--- src/rtl/piso_reader_if.sv ---
// Load and serial handshake bundle for piso_reader.
// The master modport is the block side; slave is the storage/consumer side.
interface piso_reader_if #(
  parameter int unsigned WIDTH = 8
);
  logic [WIDTH-1:0] data_in;
  logic             load_valid;
  logic             load_ready;
  logic             sout;
  logic             sout_n;
  logic             sout_valid;
  logic             sout_last;
  logic             sout_ready;

  modport master (
    input  data_in,
    input  load_valid,
    output load_ready,
    output sout,
    output sout_n,
    output sout_valid,
    output sout_last,
    input  sout_ready
  );

  modport slave (
    output data_in,
    output load_valid,
    input  load_ready,
    input  sout,
    input  sout_n,
    input  sout_valid,
    input  sout_last,
    output sout_ready
  );
endinterface

--- src/rtl/piso_reader.sv ---
// Parallel-in serial-out reader: loads one word on a valid/ready handshake and
// shifts it out MSB first with dual-rail registered serial outputs.
module piso_reader #(
  parameter int unsigned WIDTH = 8,
  localparam int unsigned CW = (WIDTH > 1) ? $clog2(WIDTH) : 1
) (
  input logic          clk,
  input logic          reset,
  piso_reader_if.master bus_io
);

  typedef enum logic [0:0] {StIdle, StShift} state_e;

  state_e           state_q, state_d;
  logic [WIDTH-1:0] shreg_q, shreg_d;
  logic [CW-1:0]    cnt_q, cnt_d;
  logic             load_ready_q, sout_q, sout_n_q, sout_valid_q, sout_last_q;
  logic             shift_d;

  always_comb begin
    state_d = state_q;
    shreg_d = shreg_q;
    cnt_d   = cnt_q;
    unique case (state_q)
      StIdle: begin
        if (bus_io.load_valid) begin
          shreg_d = bus_io.data_in;
          cnt_d   = CW'(WIDTH - 1);
          state_d = StShift;
        end
      end
      StShift: begin
        if (bus_io.sout_ready) begin
          if (cnt_q == '0) begin
            shreg_d = '0;
            state_d = StIdle;
          end else begin
            shreg_d = shreg_q << 1;
            cnt_d   = cnt_q - CW'(1);
          end
        end
      end
      default: state_d = StIdle;
    endcase
  end

  // Outputs are registered from next-state so they never see input glitches.
  assign shift_d = (state_d == StShift);

  always_ff @(posedge clk or negedge reset) begin
    if (!reset) begin
      state_q      <= StIdle;
      shreg_q      <= '0;
      cnt_q        <= '0;
      load_ready_q <= 1'b1;
      sout_q       <= 1'b0;
      sout_n_q     <= 1'b1;
      sout_valid_q <= 1'b0;
      sout_last_q  <= 1'b0;
    end else begin
      state_q      <= state_d;
      shreg_q      <= shreg_d;
      cnt_q        <= cnt_d;
      load_ready_q <= !shift_d;
      sout_q       <= shift_d & shreg_d[WIDTH-1];
      sout_n_q     <= !(shift_d & shreg_d[WIDTH-1]);
      sout_valid_q <= shift_d;
      sout_last_q  <= shift_d && (cnt_d == '0);
    end
  end

  assign bus_io.load_ready = load_ready_q;
  assign bus_io.sout       = sout_q;
  assign bus_io.sout_n     = sout_n_q;
  assign bus_io.sout_valid = sout_valid_q;
  assign bus_io.sout_last  = sout_last_q;

endmodule

--- src/flat_wrapper.sv ---
// flat-port wrapper written by rule: the top's interface ports become plain ports
module piso_reader_flat 
#(
  parameter int unsigned WIDTH = 8,
  localparam int unsigned CW = (WIDTH > 1) ? $clog2(WIDTH) : 1
)
  (clk, reset, bus_io_data_in, bus_io_load_valid, bus_io_load_ready, bus_io_sout, bus_io_sout_n, bus_io_sout_valid, bus_io_sout_last, bus_io_sout_ready);
  piso_reader_if #(.WIDTH(WIDTH)) bus_io_i ();
  input logic clk;
  input logic reset;
  input wire logic [$bits(bus_io_i.data_in)-1:0] bus_io_data_in;
  input wire logic [$bits(bus_io_i.load_valid)-1:0] bus_io_load_valid;
  output wire logic [$bits(bus_io_i.load_ready)-1:0] bus_io_load_ready;
  output wire logic [$bits(bus_io_i.sout)-1:0] bus_io_sout;
  output wire logic [$bits(bus_io_i.sout_n)-1:0] bus_io_sout_n;
  output wire logic [$bits(bus_io_i.sout_valid)-1:0] bus_io_sout_valid;
  output wire logic [$bits(bus_io_i.sout_last)-1:0] bus_io_sout_last;
  input wire logic [$bits(bus_io_i.sout_ready)-1:0] bus_io_sout_ready;
  assign bus_io_i.data_in = bus_io_data_in;
  assign bus_io_i.load_valid = bus_io_load_valid;
  assign bus_io_load_ready = bus_io_i.load_ready;
  assign bus_io_sout = bus_io_i.sout;
  assign bus_io_sout_n = bus_io_i.sout_n;
  assign bus_io_sout_valid = bus_io_i.sout_valid;
  assign bus_io_sout_last = bus_io_i.sout_last;
  assign bus_io_i.sout_ready = bus_io_sout_ready;
  piso_reader #(.WIDTH(WIDTH)) u_core (.clk(clk), .reset(reset), .bus_io(bus_io_i));
endmodule
--- config.mk ---
export PLATFORM = ihp-sg13g2
export DESIGN_NAME = piso_reader_flat
export DESIGN_NICKNAME = d
export VERILOG_FILES = /design/src/rtl/piso_reader_if.sv /design/src/rtl/piso_reader.sv /design/src/flat_wrapper.sv
export SDC_FILE = /design/constraint.sdc
export NUM_CORES = 1
export LEC_CHECK = 0
export ABC_CLOCK_PERIOD_IN_PS = 800
export BUFFER_PORTS_ARGS = -buffer_cell sg13g2_buf_2
export CAP_MARGIN = 25
export CORE_AREA = 24 24 89 92
export DETAILED_ROUTE_END_ITERATION = 8
export DIE_AREA = 0 0 113 116
export SLEW_MARGIN = 20
export SYNTH_ARGS = -nofsm -noshare
export SYNTH_HDL_FRONTEND = slang
export SYNTH_SLANG_ARGS = --single-unit
--- constraint.sdc ---
create_clock -name clk -period 0.8 [get_ports clk]
set_input_delay 0.04 -clock clk [delete_from_list [all_inputs] [get_ports clk]]
set_output_delay 0.04 -clock clk [all_outputs]
set_load 0.03 [all_outputs]
==> reports/qor.yml, run 1 <==
clk_path_buf_depth: 2
grt_pass1_wl_um: 3960
stdcell_count: 109
critPathCaptureType: "flop"
syn_nets: 88
max_stage_delay_ps: 210
gp_congestion: 0.5111
netlist_top_cells_count: "16 x dfrbpq_1, 10 x inv_1, 10 x o21ai_1"
maxCapViolCount: 0
power_density_mw_per_mm2: 1773
fmax_ghz: 1.294
wire_per_inst_um: 23.34
die_width_um: 113
clk_pin_slew_ps: 50
wl_metal3_um: 1010
grt_pass1_vias: 607
ys.flop_type: "dfrbpq_1"
final_hold_viol_count: 0
clk_latency_ps: 180
wl_metal2_um: 1507
synth_area_leaders: "dfrbpq_1 56%, o21ai_1 6.5%, a21o_1 6.4%"
ys_types: 22
start_util_pct: 33.38
ant_nets: 0
skew_ps: 3.281
dpl.hpwl_um: 1918
worst_pin_slew_ps: 224.5
yosysSeqAreaShare_pct: 56.40
via_count: 607
diodes: 0
num-fill-cells: 276
cts_tree: "built"
p_leak_nw: 161.4
avgSynthCellArea_um2: 18.29
min_path_type: "primary input to flop"
crit_slowest_cell: "dfrbpq_2"
layout-drive-gt1-share_pct: 27.52
die_h_um: 116
coreArea_mm2: 0.004164
crit_required_ps: 860
crit_path_start_kind: "flop"
globalRouteOverflowTotal: 0
synth_warnings: 1
wl_um: 2544
ctsHoldBuffers: 0
ios: 17
antenna_found_initial: 0
yosysMostFrequentCell: "dfrbpq_1"
crit_buf_inv: 1
dpl.cell_count: 97
fin_crit_ps: 772.6
drt_pass1_iterations: 4
globalRouteTotalUtil_pct: 2.922
syn2layout_area_growth_pct: 19.84
slew_violations: 0
drc_errors: 0
htree_levels: 2
crit_arrival_ps: 830
final.setup.tns_ps: 0
netlist_area_mm2: 0.001390
via_per_inst: 5.569
drtIter0Drc: 39
synth_seq_cells: 16
outcome: "finished, final reports clean"
nNetsFinal: 120
crit_chain: "buf_1 > nor2b_1 > nand2_1 > o21ai_1"
yosysTopAreaCell: "dfrbpq_1"
crit_type: "flop to flop"
rows: 17
synthCells: 76
portBuffers: 16
min_period_over_period_pct: 96.57
path_max_fanout: 6
cts_made_buffers: 5
grt_max_degree: 9
cts_root_buf: "buf_2"
dieArea_mm2: 0.01311
slew_headroom_pct: 91.05
drv_fanout: 0
critical-path-top-delay-family: "simple AND/OR/NAND/NOR gates"
n_tap_cell: 0
setup_violations: 0
metal4WireLength_um: 26
irDropWorstVdd_v: 0.009990
netlist.area_leader.share_pct: 56.40
numClockSinks: 16
[layer usage]
| metal | part of all wire (%) | global-route usage, % |
|---|---|---|
| Metal2 | 59 | 7.630 |
| Metal3 | 40 | 4.367 |
| Metal4 | 1.0 | 0 |
| Metal5 | 0 | 0 |
[cell usage in the layout, fill, tap and decap left out, types with 2 or more instances in the layout]
cell type	n
nor2b_1	2
nand2_1	3
buf_2	24
nor2_1	3
nand2b_1	2
inv_1	10
nand3b_1	7
o21ai_1	10
nor3_1	2
dfrbpq_1	15
buf_1	10
and3_1	2
a21o_1	7
[worst paths after layout]
| path | slack, ps | cells past startpoint | to | startpoint |
|---|---|---|---|---|
| setup / recovery | 30 | 4 | u_core.shreg_q[0]$_DFFE_PN0P_ | u_core.state_q$_DFF_PN0_ |
| min in group asynchronous | 40 | 1 | u_core.cnt_q[1]$_DFF_PN0_ | reset |
| hold reg to reg | 300 | 2 | u_core.shreg_q[0]$_DFFE_PN0P_ | u_core.shreg_q[0]$_DFFE_PN0P_ |
| hold / removal | 20 | 3 | u_core.shreg_q[0]$_DFFE_PN0P_ | bus_io_data_in[0] |
| setup reg to reg | 30 | 4 | u_core.shreg_q[0]$_DFFE_PN0P_ | u_core.state_q$_DFF_PN0_ |
| max in group asynchronous | 570 | 2 | u_core.bus_io.sout_n$_DFF_PN1_ | reset |
[through the flow]
stage	util, %	power (mW)	setup slack, ps	hold WS [ps]	cell area, µm²
6_report	40.00	2.954	27.44	21.68	1666
5_1_grt	40.00	3.144	-41.21	5.112	1666
3_5_place_dp	37.30	2.572	23.67	218.3	1553
2_1_floorplan	-	2.316	46.98	135.6	1392
3_3_place_gp	37.30	2.545	60.46	228.1	1553
4_1_cts	38.91	2.921	11.64	15.77	1620
[tightest hold or removal path: stages]
cell and delay (ps):
buf_2 60, nand2_1 30, o21ai_1 40
[report_power, final]
| group | internal (mW) | switching [mW] |
|---|---|---|
| clock network | 0.165 | 0.176 |
| logic | 0.425 | 0.463 |
| registers | 1.59 | 0.134 |
| total | 2.18 | 0.773 |
[area by class of cell]
cell class                      instances  area (µm²)  area share (%)
Multi-Input combinational cell         48       520.7           31.26
Clock buffer                            8       67.13           4.030
Sequential cell                        16       785.6           47.17
Timing Repair Buffer                   27       237.7           14.27
Inverter                               10       54.43           3.268
[what timing repair did]
| action | CTS | global route |
|---|---|---|
| setup endpoints to repair | 0 | 9 |
| resized for setup | 0 | 2 |
| setup buffers | 0 | 4 |
[state kept, by name, summed over array words and instances, names as in the netlist]
| signal | count |
|---|---|
| u_core.bus_io.sout_last | 1 |
| u_core.bus_io.sout_n | 1 |
| u_core.bus_io.sout | 1 |
| u_core.shreg_q | 8 |
| u_core.cnt_q | 3 |
| u_core.state_q | 1 |
| u_core.bus_io.load_ready | 1 |
[cells by family (layout without fill, tap and decap cells)]
kind of cell              after synthesis  after routing  synth area share (%)
muxes                                   1              1                 1.436
and+or+nand+nor                        27             27                 20.10
buffers and inverters                  12             45                 6.658
DFF                                    16             16                 56.40
AOI/OAI and AO/OA                      19             19                 14.36
xor gates and xnor gates                1              1                 1.044
Power figures use the tool's default switching activity.
==> run 2, diff against run 1 <==
Settings changed: REMOVE_ABC_BUFFERS set to 1.
==> run 2 against run 1 <==
Effect of this change:
- cell count shrank 4.6%
- largest cell class unchanged
- sequential cell count is the same
- highest routed layer unchanged
- clock power shrank 16%
- register-to-register slack is essentially flat
- critical path type unchanged
==> reports/qor.yml, run 2 (synthesis gave the netlist of run 1 again) <==
diodes: 0  # unchanged
ant_nets: 0  # unchanged
dieArea_mm2: 0.01311  # unchanged
critPathCaptureType: "flop"
p_int_mw: 2.111  # -3.2%
pwr-share-seq_pct: 60.3  # +1.9 points
stdcell_count: 104  # -4.6%
drv_fanout: 0  # unchanged
p_leak_nw: 163.2  # +1.1%
regMostFlops: "u_core.shreg_q"
layout_common_cells: "21 x buf_2, 15 x dfrbpq_1, 10 x o21ai_1, 10 x inv_1, 9 x buf_1"
setup_violations: 0  # unchanged
clock_power_share_pct: 9.9  # -1.7 points
start_util_pct: 33.38  # unchanged
crit_type: "flop to flop"
nNetsFinal: 118  # -1.7%
dpl.cell_count: 98  # +1.0%
layout-drive-gt1-share_pct: 25.00  # -2.5 points
dpl_worst_slack_ps: 14.13  # -9.536 ps
via_count: 610  # +0.49%
clk_pin_slew_ps: 50  # about the same
irDropWorstVdd_v: 0.006164  # -38%
fmax_ghz: 1.287  # -0.58%
comb_power_share_pct: 29.8  # -0.2 points
worst_pin_slew_ps: 213.4  # -11.04 ps
final_hold_viol_count: 0  # unchanged
outcome: "finished, final reports clean"
cts_root_buf: "buf_2"
die_h_um: 116  # unchanged
crit_path_start_kind: "flop"
grt_pass1_vias: 622  # +2.5%
numClockSinks: 16  # unchanged
htree_levels: 2  # unchanged
drc_errors: 0  # unchanged
antenna_found_initial: 0  # unchanged
switching_share_pct: 26.33  # +0.18 points
top_regs: "u_core.shreg_q (8), u_core.cnt_q (3)"
max_stage_delay_ps: 210  # about the same
portBuffers: 16  # unchanged
slew_violations: 0  # unchanged
globalRouteTotalUtil_pct: 2.820  # -0.10 points
n_tap_cell: 0  # unchanged
clk_path_buf_depth: 2  # unchanged
path_max_fanout: 7  # +1
crit_arrival_ps: 840  # about the same
crit_slowest_cell: "dfrbpq_2"
crit_chain: "buf_1 > nand3b_1 > o21ai_1 > a21o_1"
coreArea_mm2: 0.004164  # unchanged
rsz0062_at_grt: "true"
p_sw_mw: 0.7548  # -2.3%
min_path_type: "primary input to flop"
wire_per_inst_um: 24.04  # +3.0%
setup_slack_ps: 22.93  # -4.512 ps
timing.hold.ws_ps: 27.35  # +5.670 ps
rows: 17  # unchanged
cts_made_buffers: 5  # unchanged
drtIter0Drc: 30  # -23%
crit_required_ps: 870  # about the same
cts_tree: "built"
wl_um: 2500  # -1.7%
globalRouteOverflowTotal: 0  # unchanged
grt_pass1_wl_um: 3945  # -0.38%
min_period_over_period_pct: 97.13  # +0.56 points
via_per_inst: 5.865  # +5.3%
final.setup.tns_ps: 0  # unchanged
r2r_slack_ps: 20  # about the same
gp_congestion: 0.5021  # -1.8%
skew_ps: 7.172  # +3.892 ps
fin_crit_ps: 777.1  # +4.512 ps
die_width_um: 113  # unchanged
layout_commonest_cell: "buf_2"
slew_headroom_pct: 91.49  # +0.44 points
dpl.hpwl_um: 1933  # +0.79%
syn2layout_area_growth_pct: 16.32
clk_latency_ps: 180  # about the same
ios: 17  # unchanged
drt_pass1_iterations: 4  # unchanged
grt_max_degree: 9  # unchanged
power_density_mw_per_mm2: 1773  # about the same
largest_reg_flops: 8  # unchanged
maxCapViolCount: 0  # unchanged
## run 2: cell types whose count changed in the layout (fill, tap and decap cells not counted)
cell and change:
buf_1 -1, buf_2 -3, buf_4 -1
## run 2: per-stage QoR
| stage | total power [mW] | util, % | instance area, µm² |
|---|---|---|---|
| detailed placement | 2.578 | 37.34 | 1555 |
| global placement | 2.545 | 37.34 | 1555 |
| CTS | 2.864 | 38.61 | 1608 |
| floorplan | 2.280 | - | 1352 |
| finish | 2.866 | 38.82 | 1617 |
| global route | 3.034 | 38.82 | 1617 |
## run 2: power by group through the flow
| stage | clock, mW | combinational, mW | sequential, mW |
|---|---|---|---|
| after floorplan | 0 | 0.478 | 1.80 |
| after global placement | 0 | 0.821 | 1.72 |
| after detailed placement | 0 | 0.843 | 1.73 |
| after CTS | 0.289 | 0.855 | 1.72 |
| after global routing | 0.323 | 0.952 | 1.76 |
| final | 0.285 | 0.853 | 1.73 |
## run 2: timing repair
item / 4_1_cts / 5_1_grt
hold buffers: 0 / 0
resized for setup: 0 / 2
setup buffers: 1 / 0
setup endpoints to repair: 1 / 14
## run 2: metal layers
layer   global-route usage [%]  vias up  wire (µm)
Metal5                       0        -          0
Metal4                       0        0         46
Metal3                   3.751        6        960
Metal2                   7.947      277       1493
Metal1                       -      327          -
## run 2: worst max-delay path, delay by kind of cell (launching register included)
family / cells / cell delay [ps]
AO/OA/AOI/OAI: 2 / 170
AND/OR/NAND/NOR: 1 / 150
flip-flops: 1 / 210
buffers and inverters: 1 / 130
## run 2: final timing paths
path	start	to	depth (start not counted)
worst max-delay path	u_core.state_q$_DFF_PN0_	u_core.shreg_q[2]$_DFFE_PN0P_	4
worst min-delay path	bus_io_data_in[0]	u_core.shreg_q[0]$_DFFE_PN0P_	3
worst max register to register	u_core.state_q$_DFF_PN0_	u_core.shreg_q[2]$_DFFE_PN0P_	4
worst min register to register	u_core.shreg_q[2]$_DFFE_PN0P_	u_core.shreg_q[3]$_DFFE_PN0P_	1
max in group asynchronous	reset	u_core.shreg_q[7]$_DFF_PN0_	2
min in group asynchronous	reset	u_core.shreg_q[6]$_DFFE_PN0P_	1
## run 2: layout make-up
cell class | count | area (µm²)
fill | 273 | 2547
timing repair buffer | 25 | 210.5
sequential | 16 | 785.6
multi-input combinational | 48 | 520.7
inverter | 10 | 54.43
clock buffer | 5 | 45.36
==> run 3, diff against run 2 <==
Settings changed: CORE_AREA 24 24 89 92 to 24 24 87 90, DIE_AREA 0 0 113 116 to 0 0 111 114.
==> run 3 against run 2 <==
Effect of this change:
- sequential power barely moved
- register-to-register slack is essentially flat
- clock power about the same
- sequential share of layout area shrank 0.70 points
- via count shrank 2.1%
- core utilization rose by 4.3 points
- critical endpoint unchanged
- largest power group unchanged
==> reports/qor.yml, run 3 (synthesis gave the netlist of run 1 again) <==
globalRouteTotalUtil_pct: 2.884  # +0.064 points
skew_ps: 6.615  # -0.5576 ps
num-fill-cells: 245  # -10%
dpl.cell_count: 97  # -1.0%
syn2layout_area_growth_pct: 18.02
numClockSinks: 16  # unchanged
min_path_type: "primary input to flop"
slew_violations: 0  # unchanged
grt_max_degree: 9  # unchanged
p_leak_nw: 141.3  # -13%
outcome: "finished, final reports clean"
fin_crit_ps: 764.9  # -12.14 ps
clk_pin_slew_ps: 50  # about the same
pwr-share-seq_pct: 59.8  # -0.5 points
cts_made_buffers: 5  # unchanged
dpl_worst_slack_ps: -28.72  # -42.85 ps
clk_latency_ps: 180  # about the same
timing.hold.ws_ps: 31.33  # +3.976 ps
wire_per_inst_um: 23.12  # -3.8%
layout_commonest_cell: "buf_2"
nNetsFinal: 119  # +0.85%
grt_pass1_wl_um: 3880  # -1.6%
ios: 17  # unchanged
maxCapViolCount: 0  # unchanged
fin_util_pct: 43.13  # +4.3 points
irDropWorstVdd_v: 0.009341  # +52%
dpl_cell_area_mm2: 0.001550  # -0.35%
p_int_mw: 2.135  # +1.1%
multi_input_area_um2: 524.4  # +0.70%
setup_slack_ps: 35.07  # +12.14 ps
antenna_found_initial: 0  # unchanged
drv_fanout: 0  # unchanged
crit_arrival_ps: 830  # about the same
grt_pass1_vias: 631  # +1.4%
layout_common_cells: "24 x buf_2, 15 x dfrbpq_1, 10 x o21ai_1, 10 x inv_1"
regMostFlops: "u_core.shreg_q"
crit_type: "flop to flop"
portBuffers: 16  # unchanged
metal4WireLength_um: 28  # -39%
drtIter0Drc: 29  # -3.3%
path_max_fanout: 7  # unchanged
diodes: 0  # unchanged
die_width_um: 111  # -1.8%
dpl.hpwl_um: 1893  # -2.1%
start_util_pct: 36.55  # +3.2 points
die_h_um: 114  # -1.7%
seqCellArea_um2: 785.6  # unchanged
crit_required_ps: 860  # about the same
critPathCaptureType: "flop"
drc_errors: 0  # unchanged
fin_area_mm2: 0.001640  # +1.5%
ant_nets: 0  # unchanged
final.setup.tns_ps: 0  # unchanged
largest_reg_flops: 8  # unchanged
clk_path_buf_depth: 2  # unchanged
final_hold_viol_count: 0  # unchanged
power_density_mw_per_mm2: 1763  # -0.58%
stdcell_count: 105  # +0.96%
switching_share_pct: 26.16  # -0.18 points
comb_power_share_pct: 30.2  # +0.4 points
min_period_over_period_pct: 95.62  # -1.5 points
layout-drive-gt1-share_pct: 29.52  # +4.5 points
wl_um: 2428  # -2.9%
total_power_mw: 2.891  # +0.87%
dieArea_mm2: 0.01265  # -3.5%
crit_path_start_kind: "flop"
worst_pin_slew_ps: 150.0  # -63.37 ps
ctsHoldBuffers: 0  # unchanged
slew_headroom_pct: 94.02  # +2.5 points
gp_congestion: 0.5111  # +1.8%
fmax_ghz: 1.307  # +1.6%
coreArea_mm2: 0.003803  # -8.7%
clock_power_share_pct: 9.9  # about the same
cts_tree: "built"
globalRouteOverflowTotal: 0  # unchanged
cts_root_buf: "buf_2"
setup_violations: 0  # unchanged
n_tap_cell: 0  # unchanged
wl_metal3_um: 1083  # +13%
top_regs: "u_core.shreg_q (8), u_core.cnt_q (3)"
rows: 16  # -1
via_count: 597  # -2.1%
p_sw_mw: 0.7562  # +0.19%
htree_levels: 2  # unchanged
drt_pass1_iterations: 4  # unchanged
via_per_inst: 5.686  # -3.1%
rsz0062_at_grt: "true"
wl_metal2_um: 1316  # -12%
[run 3: timing repair]
action	4_1_cts	5_1_grt
pin swaps	0	1
gates resized for setup	3	2
setup buffers	0	3
setup endpoints to repair	9	8
[run 3: path summary, 6_finish.rpt]
kind	start	endpoint	slack, ps	cells past startpoint
worst max-delay path	u_core.state_q$_DFF_PN0_	u_core.shreg_q[2]$_DFFE_PN0P_	40	3
worst min-delay path	bus_io_data_in[0]	u_core.shreg_q[0]$_DFFE_PN0P_	30	3
worst max register to register	u_core.state_q$_DFF_PN0_	u_core.shreg_q[2]$_DFFE_PN0P_	40	3
worst min register to register	u_core.shreg_q[4]$_DFFE_PN0P_	u_core.shreg_q[5]$_DFFE_PN0P_	320	1
max in group asynchronous	reset	u_core.shreg_q[4]$_DFFE_PN0P_	530	2
min in group asynchronous	reset	u_core.shreg_q[5]$_DFFE_PN0P_	60	1
[run 3: critical path, stage by stage (launching register included)]
cell,delay (ps)
dfrbpq_2,220
mux2_2,230
o21ai_1,110
a21o_1,90
[run 3: routing by layer]
| layer | share of wire, % | vias up | GRT usage, % |
|---|---|---|---|
| Metal1 | - | 329 | - |
| Metal2 | 54 | 262 | 7.250 |
| Metal3 | 45 | 6 | 4.632 |
| Metal4 | 1.2 | 0 | 0 |
| Metal5 | 0 | - | 0 |
[run 3: final cells by class]
cell class / count / area share, %
clock buffer: 5 / 2.765
inverter: 10 / 3.319
sequential: 16 / 47.90
multi-input combinational: 48 / 31.97
timing repair buffer: 26 / 14.05
[run 3: power groups by stage]
stage | Sequential (mW) | Combinational (mW) | Clock, mW
5_1_grt | 1.76 | 0.985 | 0.335
2_1_floorplan | 1.80 | 0.478 | 0
3_5_place_dp | 1.73 | 0.838 | 0
6_report | 1.73 | 0.875 | 0.287
3_3_place_gp | 1.72 | 0.820 | 0
4_1_cts | 1.72 | 0.853 | 0.301
